File: src/rtl/print_uart_tx.sv
// print_uart_tx
//   Serial console sink for the core's print port. Each PRINT_EN pulse
//   pushes one 32-bit word into a small FIFO. Words are printed as eight
//   uppercase hex ASCII characters plus a line feed, sent as UART 8N1.
//
// Ports
//   CLK         clock, rising edge
//   RESET       synchronous, active-high reset
//   PRINT_VAL   word to print, qualified by PRINT_EN
//   PRINT_EN    one-cycle push strobe (every high cycle is a word)
//   TX          registered UART line, idle high
//   BUSY        FIFO non-empty or transmitter not idle
//   OVERFLOW    sticky dropped-push flag, cleared only by RESET
//   FIFO_COUNT  words held in the FIFO (not counting the one in flight)
module print_uart_tx #(
    parameter int CLKS_PER_BIT = 868,
    parameter int FIFO_DEPTH   = 4
) (
    input  logic                        CLK,
    input  logic                        RESET,
    input  logic [31:0]                 PRINT_VAL,
    input  logic                        PRINT_EN,
    output logic                        TX,
    output logic                        BUSY,
    output logic                        OVERFLOW,
    output logic [$clog2(FIFO_DEPTH):0] FIFO_COUNT
);

    localparam int AW = $clog2(FIFO_DEPTH);
    localparam int BW = $clog2(CLKS_PER_BIT);
    localparam logic [AW:0]   FULL_CNT  = (AW+1)'(FIFO_DEPTH);
    localparam logic [BW-1:0] BAUD_LAST = BW'(CLKS_PER_BIT - 1);

    typedef enum logic [1:0] {IDLE, START, DATA, STOP} state_t;

    // FIFO storage and bookkeeping
    logic [31:0]   mem [FIFO_DEPTH];
    logic [AW-1:0] wr_ptr, rd_ptr;
    logic [AW:0]   count;
    logic          fifo_ne, push, pop;

    // transmitter
    state_t        state, state_n;
    logic [BW-1:0] baud, baud_n;
    logic [2:0]    bit_cnt, bit_cnt_n, bit_nxt;
    logic [3:0]    char_idx, char_idx_n;
    logic [31:0]   word, word_n;
    logic          tx, tx_n;
    logic          bit_end;
    logic [7:0]    ch;

    function automatic logic [7:0] hex_ascii(input logic [3:0] n);
        hex_ascii = (n < 4'd10) ? (8'h30 + {4'h0, n}) : (8'h37 + {4'h0, n});
    endfunction

    assign fifo_ne = (count != '0);
    // A full FIFO still accepts a push when a pop frees a slot on the same edge.
    assign push    = PRINT_EN && ((count != FULL_CNT) || pop);
    assign bit_end = (baud == BAUD_LAST);
    assign bit_nxt = bit_cnt + 3'd1;
    // The word is shifted left one nibble per character, so the current
    // digit always sits in [31:28]; index 8 is the trailing LF.
    assign ch      = (char_idx == 4'd8) ? 8'h0A : hex_ascii(word[31:28]);

    always_ff @(posedge CLK) begin
        if (push)
            mem[wr_ptr] <= PRINT_VAL;
    end

    always_ff @(posedge CLK) begin
        if (RESET) begin
            wr_ptr   <= '0;
            rd_ptr   <= '0;
            count    <= '0;
            OVERFLOW <= 1'b0;
        end else begin
            if (push) wr_ptr <= wr_ptr + 1'b1;
            if (pop)  rd_ptr <= rd_ptr + 1'b1;
            case ({push, pop})
                2'b10:   count <= count + 1'b1;
                2'b01:   count <= count - 1'b1;
                default: count <= count;
            endcase
            if (PRINT_EN && !push)
                OVERFLOW <= 1'b1;
        end
    end

    always_ff @(posedge CLK) begin
        if (RESET) begin
            state    <= IDLE;
            baud     <= '0;
            bit_cnt  <= '0;
            char_idx <= '0;
            word     <= '0;
            tx       <= 1'b1;
        end else begin
            state    <= state_n;
            baud     <= baud_n;
            bit_cnt  <= bit_cnt_n;
            char_idx <= char_idx_n;
            word     <= word_n;
            tx       <= tx_n;
        end
    end

    // tx_n is the line level for the bit that begins on the coming edge.
    always_comb begin
        state_n    = state;
        baud_n     = baud + 1'b1;
        bit_cnt_n  = bit_cnt;
        char_idx_n = char_idx;
        word_n     = word;
        tx_n       = tx;
        pop        = 1'b0;
        case (state)
            IDLE: begin
                baud_n = '0;
                tx_n   = 1'b1;
                if (fifo_ne) begin
                    pop        = 1'b1;
                    word_n     = mem[rd_ptr];
                    char_idx_n = '0;
                    state_n    = START;
                    tx_n       = 1'b0;
                end
            end
            START: begin
                if (bit_end) begin
                    baud_n    = '0;
                    bit_cnt_n = '0;
                    state_n   = DATA;
                    tx_n      = ch[0];
                end
            end
            DATA: begin
                if (bit_end) begin
                    baud_n = '0;
                    if (bit_cnt == 3'd7) begin
                        state_n = STOP;
                        tx_n    = 1'b1;
                    end else begin
                        bit_cnt_n = bit_nxt;
                        tx_n      = ch[bit_nxt];
                    end
                end
            end
            STOP: begin
                if (bit_end) begin
                    baud_n = '0;
                    if (char_idx != 4'd8) begin
                        char_idx_n = char_idx + 4'd1;
                        word_n     = {word[27:0], 4'h0};
                        state_n    = START;
                        tx_n       = 1'b0;
                    end else if (fifo_ne) begin
                        // chain straight into the next word, no idle gap
                        pop        = 1'b1;
                        word_n     = mem[rd_ptr];
                        char_idx_n = '0;
                        state_n    = START;
                        tx_n       = 1'b0;
                    end else begin
                        state_n = IDLE;
                        tx_n    = 1'b1;
                    end
                end
            end
            default: begin
                state_n = IDLE;
                baud_n  = '0;
                tx_n    = 1'b1;
            end
        endcase
    end

    assign TX         = tx;
    assign BUSY       = fifo_ne || (state != IDLE);
    assign FIFO_COUNT = count;

endmodule

File: config.mk
export PLATFORM = asap7
export DESIGN_NAME = print_uart_tx
export DESIGN_NICKNAME = d
export VERILOG_FILES = /design/src/rtl/print_uart_tx.sv
export SDC_FILE = /design/constraint.sdc
export NUM_CORES = 1
export LEC_CHECK = 0
export ABC_AREA = 1
export BUFFER_PORTS_ARGS = -buffer_cell BUFx2_ASAP7_75t_R
export CORE_UTILIZATION = 57
export CORNER = BC
export CTS_BUF_LIST = BUFx8_ASAP7_75t_R
export DETAILED_ROUTE_END_ITERATION = 8
export GPL_TIMING_DRIVEN = 0
export PLACE_DENSITY_LB_ADDON = 0.3
export SYNTH_ARGS = -nofsm -noshare
export SYNTH_HDL_FRONTEND = slang
export SYNTH_SLANG_ARGS = --single-unit
File: constraint.sdc
# times in ps, capacitances in fF
create_clock -name CLK -period 235 [get_ports CLK]
set_clock_uncertainty 20 [all_clocks]
set_input_delay 47 -clock CLK [delete_from_list [all_inputs] [get_ports CLK]]
set_output_delay 47 -clock CLK [all_outputs]
set_load 10 [all_outputs]
Word-level counts from Yosys, hierarchy flattened --
Memory sizes are Yosys's and may differ from the RTL's. A register that Yosys moved wholly into a read port is not among the register bits. Index checks and enable logic that the tools add are counted.
Operators by class: $add $sub $neg 9, order comparisons 2, eq/ne operators 16, multiplexer cells 42, reductions and logical operators 16
Operators with widths (count):
- $mux W32 | 3
- $pmux W32 S2 | 1
- $pmux W10 S2 | 1
- $add A6 B4 Y7 const A | 2
- $mux W1 | 14
- $mux W2 | 7
- $mux W7 | 2
- $mux W4 | 3
- $ne A2 B2 Y1 const B | 6
- $pmux W3 S2 | 2
- $add A10 B1 Y10 const B | 1
- $eq A10 B10 Y1 const B | 1
- $mux W10 | 1
- $mux W3 | 3
- $pmux W2 S4 | 1
- $pmux W4 S2 | 1
- $reduce_bool A2 Y1 | 4
- $add A3 B1 Y3 const B | 2
- $eq A2 B2 Y1 const B | 3
- $reduce_and A5 Y1 | 1
- $add A2 B1 Y2 const B | 2
- $add A4 B1 Y4 const B | 1
- $eq A2 B1 Y1 const B | 2
- $eq A4 B4 Y1 const B | 1
- other kinds (18) | 20
Word-level totals: bits in registers 60, bits in writable memories 128, bits of input ports 35, output and inout port bits 6, logic and storage cells 96, memories kept 1
Memory list:
- mem | words 4, bits a word 32, rd ports 1, clocked after memory_dff 1, wr ports 1, RTL line 37 | logic [31:0] mem [FIFO_DEPTH];

Longest topological paths before layout --
Gate-level depths: netlist of the first run.
word-level depth 9, gate-level depth with buffers 15, depth with buffers taken out 13

Least setup slack after synthesis of the first run --
OpenSTA, ideal clock, no wires.
kind register -> register, start point reg count[2] (netlist: FIFO_COUNT[2]), end point mem mem[3][14], library setup time 10.3 ps, arrival 237.7 ps, required time 204.7 ps, setup slack -33.0 ps, stages on the path, launching flop included 12, buffers on the path 2, clock period less this slack 268.0 ps, cells stage by stage DFFHQNx1 -> INVx1 -> AND3x1 -> OAI21x1 -> NAND2x2 -> INVx4 -> NAND2x2 -> NOR2x2 -> BUFx12f -> BUFx12f -> NAND2x2 -> OAI21x1
Between the ends: longest elaborated chain between the ends 9, elaborated cells between the ends (all ways) 10, those cells by class eq/ne: 1; mux: 6; reduce/logical: 3
RTL lines:
- start, declared | RTL line 39 | logic [AW:0] count;
- start signal, assigned | RTL line 80 | 2'b10: count <= count + 1'b1;
- start signal, assigned | RTL line 81 | 2'b01: count <= count - 1'b1;
- start signal, assigned | RTL line 82 | default: count <= count;
- $reduce_bool A3 Y1 | RTL line 56 | assign fifo_ne = (count != '0);
- $mux W1 | RTL line 120, 156
- $mux W1 | RTL line 151 | if (char_idx != 4'd8) begin
- $mux W1 | RTL line 149 | if (bit_end) begin
- $pmux W1 S2 | RTL line 116 | case (state)
- $logic_or A1 B1 Y1 * | RTL line 58 | assign push = PRINT_EN && ((count != FULL_CNT) || pop);
- $logic_and A1 B1 Y1 * | RTL line 58
- $mux W1 * | RTL line 66 | if (push)
- $mux W1 (implied by the code) * | RTL line 67 | mem[wr_ptr] <= PRINT_VAL;
- end, declared | RTL line 37
Mark *: on every way between the ends. The rest lies on a longest branch, timed or not.

Worst setup path after layout of the first run --
start point reg state[0], end point mem mem[0][24]
Between the ends: longest elaborated chain between the ends 6, elaborated cells between the ends (all ways) 7, those cells by class eq/ne: 1; mux: 3; reduce/logical: 3
RTL lines:
- start, declared | RTL line 43 | state_t state, state_n;
- start signal, assigned | RTL line 98 | state <= state_n;
- $eq A2 B2 Y1 / $logic_not A2 Y1 (equally long branches) | RTL line 116
- $pmux W1 S2 * | RTL line 116
- $logic_or A1 B1 Y1 * | RTL line 58
- $logic_and A1 B1 Y1 * | RTL line 58
- $mux W1 * | RTL line 66
- $mux W1 (implied by the code) * | RTL line 67
Marks and branches as above.

==> impl_metrics.py, run 1 <==
metrics = {
    "die": {
        "row_count": 57,
        "start_util": 0.574,
        "coreArea_um2": 238,
        "io_pins": 41,
        "fp.dieH_um": 17.5,
        "die-area_um2": 305,
        "die_w_um": 17.5,
    },
    "critical_path": {
        "critPathLaunch": "state[0]$_SDFFE_PP0P_",
        "cp.arrival_ps": 279,
        "reg2reg_depth": 11,
        "endpoint": "mem[0][24]$_DFFE_PP_",
        "cp.buffers_inverters": 4,
        "cp.depth": 11,
        "criticalPathCategory": "reg -> reg",
        "path_cells": "AND2x4 -> INVx5 -> OAI21x1 -> NAND2x2 -> OAI21x1 -> NAND2x2 -> INVx4 -> BUFx6f -> NAND2x2 -> BUFx6f -> OA21x2",
        "timing.rr.start": "state[0]$_SDFFE_PP0P_",
        "worst_setup_path_end_kind": "register",
        "worstPathRequired_ps": 257,
        "slowest_stage": "DFFHQNx2",
        "crit_fanout": 10,
        "crit_family": "simple AND/OR/NAND/NOR gates",
        "crit_top_cell": "NAND2x2",
        "reg2reg_slack_ps": -22,
        "cp_slowest_stage_delay_ps": 52,
        "r2r_end": "mem[0][24]$_DFFE_PP_",
        "cp-start-kind": "register",
    },
    "clock_tree": {
        "h-tree-depth": 4,
        "cts_tree": "built",
        "insertion_delay_ps": 52,
        "numCtsBuffers": 17,
        "path_clk_slew_ps": 19,
        "cts-root-buf": "BUFx8",
        "cts.sinks": 190,
        "clk_path_buf_depth": 2,
    },
    "drt": {
        "drtPass1Iterations": 4,
        "via_count": 9577,
        "via_per_inst": 7.01,
        "m3_length_um": 1440,
        "wl_per_cell_um": 2.08,
        "drtIter0Drc": 253,
        "drc": 0,
        "wl_m4_um": 245,
        "wl_m2_um": 1070,
        "ant_nets": 0,
        "wl_um": 2840,
    },
    "global_routing": {
        "grtUsageTotal": 0.112,
        "grt.overflow.total": 0,
        "grt_max_degree": 19,
        "grt_pass1_vias": 8808,
        "grt_pass1_wl_um": 4340,
    },
    "finish": {
        "final_common_cell": "AO21x1",
        "drive_gt1_frac": 0.320,
        "final_util": 0.674,
        "nFillCells": 1189,
        "area_growth_pct": 17.3,
        "num-nets-final": 1275,
        "final_cell_mix": "AO21x1, DFFHQNx1, INVx1",
        "diodes": 0,
    },
    "logic_synthesis": {
        "ys_seq_area_frac": 0.406,
        "synth-compound-area-share": 0.312,
        "syn_area_um2": 137,
        "synthesis.instances": 1084,
        "yosys.area_share.simple": 0.178,
        "ys_types": 28,
        "yosys_register_bits": 190,
        "yosys_warnings": 1,
        "yosys.area_share.adder": 0,
        "synth-xor-area-share": 0.00705,
        "syn_nets": 1119,
        "async_reset_ff_frac": 0,
        "avgSynthCellArea_um2": 0.126,
        "synth_flop_cell": "DFFHQNx1",
        "synth_comb_area_leader": "compound AO/OA/AOI/OAI gates",
    },
    "timing": {
        "fin_setup_tns_ps": -2273,
        "post-route-period-util": 1.09,
        "fin_ws_ps": -21.9,
        "rsz0062_at_grt": "yes",
        "worst_pin_slew_ps": 51.7,
        "setup_viol": 134,
        "finalHoldViolations": 0,
        "post-route-min-period_ps": 257,
        "drv_slew": 0,
        "slew_headroom": 0.839,
        "max_freq_mhz": 3890,
    },
    "place": {
        "portBuffers": 39,
        "gp_congestion": 0.569,
        "place_hpwl_um": 1850,
    },
    "power": {
        "seq_power_share": 0.387,
        "p_int_mw": 4.06,
        "p_comb_frac": 0.471,
        "power.share.clock": 0.142,
        "switching_share": 0.380,
        "p_sw_mw": 2.49,
        "power.density_nw_per_um2": 40900,
        "p_leak_nw": 106,
        "ir_drop_v": 0.0134,
    },
    "run_status": {
        "failed_checks": "setup timing",
        "status": "complete, but fails checks",
    },
    "min_path": {
        "hp-class": "in -> reg",
    },
    "run": {
        "maxCapViolCount": 0,
    },
}
[worst reg2reg max path, stage delays in order (launching register included)]
cell and delay (ps):
DFFHQNx2 52, AND2x4 22, INVx5 9, OAI21x1 14, NAND2x2 11, OAI21x1 12, NAND2x2 15, INVx4 11
BUFx6f 17, NAND2x2 21, BUFx6f 27, OA21x2 19
[final cells by class]
| type | count | area (um2) | area share |
|---|---|---|---|
| multi-input cells | 677 | 69.0 | 0.431 |
| flip-flops and latches | 190 | 55.4 | 0.346 |
| repair buffers | 137 | 12.3 | 0.0768 |
| plain buffers | 68 | 8.11 | 0.0506 |
| inverters | 149 | 6.78 | 0.0423 |
| clock buffers | 19 | 3.32 | 0.0208 |
| well taps | 114 | 3.32 | 0.0208 |
| clock inverters | 13 | 1.90 | 0.0118 |
[power by group through the flow]
stage               logic (mW)  clock network [mW]  registers [mW]
CTS                       2.95               0.928            2.53
floorplan                 2.45                   0            2.55
global route              3.21               0.960            2.57
global placement          2.74                   0            2.58
detailed placement        2.76                   0            2.59
finish                    3.08               0.930            2.54
[what timing repair did]
item | 4_1_cts | 5_1_grt
endpoints found under the hold margin | 100 | 0
cloned | 8 | 8
pin swaps | 26 | 27
resized for setup | 32 | 49
setup buffers | 33 | 19
hold buffers | 33 | 0
setup endpoints to repair | 165 | 167
[worst min path at each step]
stage	slack [ps]	end	startpoint	depth (start not counted)
after global placement	14	mem[3][30]$_DFFE_PP_	mem[3][30]$_DFFE_PP_	1
after detailed placement	14	mem[3][30]$_DFFE_PP_	mem[3][30]$_DFFE_PP_	1
after CTS	0.8	mem[3][16]$_DFFE_PP_	PRINT_VAL[16]	4
after global routing	0.3	mem[3][15]$_DFFE_PP_	PRINT_VAL[15]	4
final	2	mem[3][16]$_DFFE_PP_	PRINT_VAL[16]	4
after floorplan	13	mem[3][24]$_DFFE_PP_	mem[3][24]$_DFFE_PP_	1
[cells by family (layout without fill, tap and decap cells)]
| kind of cell | Yosys count | after routing |
|---|---|---|
| buffers and inverters | 219 | 386 |
| flip-flops | 190 | 190 |
| AO/OA/AOI/OAI | 419 | 419 |
| AND/OR/NAND/NOR | 250 | 252 |
| XOR/XNOR | 6 | 6 |
[per-stage QoR]
step / instance area, um2 / setup WS [ps] / hold WS, ps / std cells / total power [mW]
final: 160 / -21.9 / 1.64 / 1367 / 6.55
after global routing: 160 / -27.1 / 0.347 / 1367 / 6.73
after CTS: 156 / -18.3 / 0.771 / 1342 / 6.42
after detailed placement: 144 / -52.9 / 14.3 / 1237 / 5.35
after global placement: 144 / -49.5 / 14.0 / 1237 / 5.32
after floorplan: 137 / -26.2 / 13.3 / 1084 / 4.99
[sequential cells by signal, summed over array words and instances, names as in the netlist, named ones only]
signal      count
rd_ptr          2
FIFO_COUNT      3
bit_cnt         3
state           2
baud           10
TX              1
char_idx        4
wr_ptr          2
OVERFLOW        1
word           32
mem           128
[synthesized netlist by cell type, types with 7 or more instances]
cell type  number  area [um2]
NAND2x2        26        3.79
OA21x2         39        3.98
AND2x2         21        1.84
INVx1         143        6.25
OA211x2        35        4.08
NAND2x1       111        9.71
AO21x1        198        17.3
AND3x1         20        1.75
BUFx2          52        3.79
BUFx3           7       0.612
DFFHQNx1      190        55.4
AOI21x1        11        1.28
OAI21x1       132        15.4
NOR2x1         52        4.55
[layer usage]
layer	track usage	share of wire	vias to the layer above
M3	0.234	0.51	491
M4	0.0243	0.086	67
M6	0	0	0
M1	-	-	3852
M5	0.0303	0.029	3
M7	0	0	-
M2	0.256	0.38	5164
No activity file was read; power rests on OpenSTA's default activity.
==> inputs of run 2 (changes only) <==
- CELL_PAD_IN_SITES_DETAIL_PLACEMENT: unset -> 0
- CELL_PAD_IN_SITES_GLOBAL_PLACEMENT: unset -> 1
- CORE_UTILIZATION: 57 -> 46
- RECOVER_POWER: unset -> 50
==> run 2 against run 1 <==
  * The run still ends with setup timing unresolved
  * Largest power group unchanged
  * Non-clock buffer count is 12 higher
  * Hold slack better by 1.6 ps
  * Critical endpoint is now mem[3][17]$_DFFE_PP_
  * Via count is 0.15% higher
  * Largest cell class unchanged
  * Routed wire length is 3.4% higher
==> impl_metrics.py, run 2 (same netlist as run 1, synthesis figures left out) <==
metrics = {
    "run_status": {
        "status": "complete, but fails checks",
        "failed_checks": "setup timing",
    },
    "drt": {
        "wl_per_cell_um": 2.11,
        "drc": 0,
        "ant_nets": 0,
        "drtPass1Iterations": 4,
        "wl_um": 2930,
        "via_per_inst": 6.90,
        "drtIter0Drc": 164,
        "via_count": 9591,
    },
    "critical_path": {
        "cp.arrival_ps": 286,
        "crit_fanout": 5,
        "worstPathRequired_ps": 264,
        "cp.buffers_inverters": 3,
        "cp_slowest_stage_delay_ps": 45,
        "crit_top_cell": "NAND2x2",
        "slowest_stage": "DFFHQNx1",
        "cp-start-kind": "register",
        "crit_family": "simple AND/OR/NAND/NOR gates",
        "worst_setup_path_end_kind": "register",
        "criticalPathCategory": "reg -> reg",
        "path_cells": "AND2x2 -> NAND3x1 -> OAI21x1 -> NAND2x2 -> OAI21x1 -> NAND2x2 -> INVx4 -> NAND2x2 -> NOR2x2 -> BUFx12f -> BUFx12f -> NAND2x2 -> OAI21x1",
    },
    "clock_tree": {
        "cts-root-buf": "BUFx8",
        "insertion_delay_ps": 52,
        "h-tree-depth": 4,
        "cts.sinks": 190,
        "clk_path_buf_depth": 2,
        "cts_tree": "built",
        "numCtsBuffers": 17,
        "path_clk_slew_ps": 16,
    },
    "power": {
        "ir_drop_v": 0.0131,
        "finalPower_mw": 6.61,
        "power.density_nw_per_um2": 40600,
        "p_leak_nw": 108,
    },
    "die": {
        "row_count": 63,
        "start_util": 0.467,
        "coreArea_um2": 292,
        "io_pins": 41,
        "die-area_um2": 370,
        "fp.dieH_um": 19.2,
        "die_w_um": 19.2,
    },
    "timing": {
        "drv_slew": 0,
        "fin_setup_tns_ps": -2236,
        "whs_ps": 3.26,
        "finalHoldViolations": 0,
        "post-route-period-util": 1.10,
        "slew_headroom": 0.838,
        "worst_pin_slew_ps": 51.8,
        "post-route-min-period_ps": 258,
        "fin_ws_ps": -23.0,
        "setup_viol": 130,
        "max_freq_mhz": 3880,
        "rsz0062_at_grt": "yes",
    },
    "finish": {
        "final_cell_mix": "AO21x1, DFFHQNx1, INVx1",
        "nFillCells": 1541,
        "final_common_cell": "AO21x1",
        "diodes": 0,
        "seqCellArea_um2": 55.5,
        "reg.largest.list": "mem: 128 flops, word: 32 flops, baud: 10 flops",
        "area_growth_pct": 19.3,
        "largest_register_ff_count": 128,
        "multi_input_area_um2": 68.8,
        "num-nets-final": 1286,
        "drive_gt1_frac": 0.328,
        "regMostFlops": "mem",
    },
    "global_routing": {
        "grt_max_degree": 19,
        "grtUsageTotal": 0.0979,
        "grt_pass1_vias": 8659,
        "grt_pass1_wl_um": 4510,
        "grt.overflow.total": 0,
    },
    "run": {
        "maxCapViolCount": 0,
    },
    "place": {
        "gp_congestion": 0.545,
        "place_hpwl_um": 1940,
        "portBuffers": 39,
    },
    "min_path": {
        "hp-class": "in -> reg",
    },
}
==> run 2: path summary, 6_finish.rpt <==
kind / startpoint / slack (ps) / cells after the start / to
max: baud[2]$_SDFF_PP0_ / -23 / 13 / mem[3][17]$_DFFE_PP_
min: PRINT_VAL[10] / 3 / 4 / mem[3][10]$_DFFE_PP_
max reg2reg: baud[2]$_SDFF_PP0_ / -23 / 13 / mem[3][17]$_DFFE_PP_
min reg2reg: mem[3][30]$_DFFE_PP_ / 14 / 1 / mem[3][30]$_DFFE_PP_
==> run 2: per-stage QoR <==
step           instances  utilization  cell area, um2  setup WS, ps
3_3_place_gp        1249        0.493             144         -49.6
2_1_floorplan       1084            -             137         -26.2
6_report            1390        0.557             163         -23.0
5_1_grt             1390        0.557             163         -28.8
3_5_place_dp        1249        0.493             144         -50.5
4_1_cts             1368        0.547             160         -25.2
==> run 2: cell type report <==
cell class                 count  area share
clock inverter                13      0.0151
sequential                   190       0.341
tap                          126      0.0226
multi-input combinational    676       0.423
inverter                     149      0.0417
clock buffer                  19      0.0204
timing repair buffer         147      0.0839
buffer                        70      0.0528
==> run 2: where the power goes <==
part	switching (mW)	internal (mW)
clock network	0.515	0.414
logic	1.61	1.53
registers	0.370	2.16
total	2.50	4.11
==> run 2: worst min-delay path, delay by kind of cell <==
| kind | cells | cell delay [ps] |
|---|---|---|
| buffers and inverters | 2 | 24 |
| and+or+nand+nor | 1 | 9 |
| AOI/OAI and AO/OA | 1 | 6 |
==> run 2: what timing repair did <==
item,CTS,global route
cloned,10,3
setup buffers,36,19
hold buffers,41,1
gates resized for setup,76,24
pin swaps,32,33
setup endpoints to repair,165,169
hold endpoints to repair,100,1
==> run 2: metal layers <==
metal  global-route usage  wire [um]  vias to the layer above  share of wire
M2                  0.234       1250                     5297           0.43
M5                 0.0201         55                        0          0.019
M6                      0          0                        0              0
M7                      0          0                        -              0
M1                      -          -                     3874              -
M3                  0.201       1480                      374           0.50
M4                 0.0201        155                       46          0.053
==> inputs of run 3 (changes only) <==
- GPL_TIMING_DRIVEN: 0 -> 1
==> run 3 against run 2 <==
  * The flow still finishes with violations (setup timing)
  * Via count decreased by 2.3%
  * Routed wire length decreased by 5.8%
  * Critical endpoint is now mem[1][20]$_DFFE_PP_
  * Critical path depth decreased by 1
  * Largest cell class unchanged
  * Combinational power decreased by 2%
==> impl_metrics.py, run 3 (same netlist as run 1, synthesis figures left out) <==
metrics = {
    "finish": {
        "reg.largest.list": "mem: 128 flops, word: 32 flops, baud: 10 flops",
        "largest_register_ff_count": 128,
        "drive_gt1_frac": 0.340,
        "multi_input_area_um2": 70.8,
        "seqCellArea_um2": 55.4,
        "diodes": 0,
        "fin_cells": 1368,
        "final_cell_mix": "AO21x1, DFFHQNx1, INVx1",
        "area_growth_pct": 18.9,
        "nFillCells": 1541,
        "num-nets-final": 1264,
        "final_common_cell": "AO21x1",
        "regMostFlops": "mem",
    },
    "global_routing": {
        "grt_max_degree": 51,
        "grtUsageTotal": 0.0913,
        "grt_pass1_vias": 8723,
        "grt.overflow.total": 0,
        "grt_pass1_wl_um": 4300,
    },
    "critical_path": {
        "cp-start-kind": "register",
        "slowest_stage": "DFFHQNx2",
        "cp.arrival_ps": 285,
        "cp_slowest_stage_delay_ps": 48,
        "cp.depth": 12,
        "crit_family": "simple AND/OR/NAND/NOR gates",
        "crit_fanout": 8,
        "worstPathRequired_ps": 264,
        "worst_setup_path_end_kind": "register",
        "crit_top_cell": "NAND2x2",
        "criticalPathCategory": "reg -> reg",
        "path_cells": "AND2x4 -> INVx5 -> OAI21x1 -> NAND2x2 -> OAI21x1 -> NAND2x2 -> INVx4 -> BUFx6f -> NAND2x2 -> BUFx6f -> NOR2x1 -> AO21x1",
        "reg2reg_depth": 12,
        "cp.buffers_inverters": 4,
    },
    "timing": {
        "post-route-min-period_ps": 256,
        "post-route-period-util": 1.09,
        "whs_ps": 2.68,
        "fin_ws_ps": -21.5,
        "setup_viol": 130,
        "max_freq_mhz": 3900,
        "rsz0062_at_grt": "yes",
        "finalHoldViolations": 0,
        "worst_pin_slew_ps": 97.3,
        "drv_slew": 0,
        "slew_headroom": 0.696,
        "fin_setup_tns_ps": -2055,
    },
    "drt": {
        "wl_per_cell_um": 2.02,
        "via_count": 9373,
        "wl_um": 2760,
        "drc": 0,
        "drtIter0Drc": 162,
        "via_per_inst": 6.85,
        "drtPass1Iterations": 4,
        "ant_nets": 0,
    },
    "die": {
        "die-area_um2": 370,
        "row_count": 63,
        "io_pins": 41,
        "die_w_um": 19.2,
        "start_util": 0.467,
        "fp.dieH_um": 19.2,
        "coreArea_um2": 292,
    },
    "clock_tree": {
        "h-tree-depth": 4,
        "path_clk_slew_ps": 18,
        "cts_tree": "built",
        "insertion_delay_ps": 52,
        "cts-root-buf": "BUFx8",
        "numCtsBuffers": 17,
        "clk_path_buf_depth": 2,
        "cts.sinks": 190,
    },
    "min_path": {
        "hp-class": "in -> reg",
        "min_path_cells": 4,
    },
    "place": {
        "dp_cells": 1262,
        "portBuffers": 40,
        "gp_congestion": 0.541,
        "place_hpwl_um": 1700,
    },
    "power": {
        "power.density_nw_per_um2": 40400,
        "p_leak_nw": 108,
        "ir_drop_v": 0.0111,
    },
    "run_status": {
        "failed_checks": "setup timing",
        "status": "complete, but fails checks",
    },
    "run": {
        "maxCapViolCount": 0,
    },
}
[run 3: cell count changes in the layout (fill, tap and decap cells not counted), sizes merged]
cell  before  now
BUF      236  213
INV      157  158
[run 3: final timing paths]
check | startpoint | to | slack [ps]
setup reg to reg | state[1]$_SDFFE_PP0P_ | mem[1][20]$_DFFE_PP_ | -21
hold reg to reg | mem[3][21]$_DFFE_PP_ | mem[3][21]$_DFFE_PP_ | 14
hold / removal | PRINT_VAL[9] | mem[3][9]$_DFFE_PP_ | 3
setup / recovery | state[1]$_SDFFE_PP0P_ | mem[1][20]$_DFFE_PP_ | -21
[run 3: layout make-up]
type / instances / area share
inverter: 149 / 0.0417
clock buffer: 18 / 0.0194
clock inverter: 14 / 0.0155
multi-input combinational: 676 / 0.436
timing repair buffer: 195 / 0.123
tap: 126 / 0.0226
sequential: 190 / 0.341
[run 3: worst reg2reg max path, stage by stage (launching register included)]
cell	delay (ps)
DFFHQNx2	48
AND2x4	21
INVx5	8
OAI21x1	13
NAND2x2	13
OAI21x1	12
NAND2x2	15
INVx4	10
BUFx6f	15
NAND2x2	19
BUFx6f	26
NOR2x1	17
AO21x1	17
[run 3: routing by layer]
metal,track usage,vias to the layer above,wire [um]
M2,0.216,5161,1150
M4,0.0202,35,177
M3,0.189,347,1390
M1,-,3830,-
M6,0,0,0
M7,0,-,0
M5,0.0174,0,43
[run 3: power by group]
part | switching (mW) | internal, mW
registers | 0.375 | 2.16
clock network | 0.515 | 0.398
logic | 1.60 | 1.51
total | 2.49 | 4.07
[run 3: timing repair]
item,CTS,global route
gates resized for setup,54,63
hold buffers,39,0
setup buffers,13,10
setup endpoints to repair,123,167
cloned,9,8
pin swaps,7,21
endpoints found under the hold margin,100,0
[run 3: through the flow]
step                       util  total power [mW]  area, um2  setup WS, ps
after floorplan               -              4.99        137         -26.2
after global placement    0.497              5.41        145         -17.6
after detailed placement  0.497              5.42        145         -19.9
after CTS                 0.542              6.44        158         -16.4
after global routing      0.556              6.78        162         -28.7
final                     0.556              6.55        162         -21.5
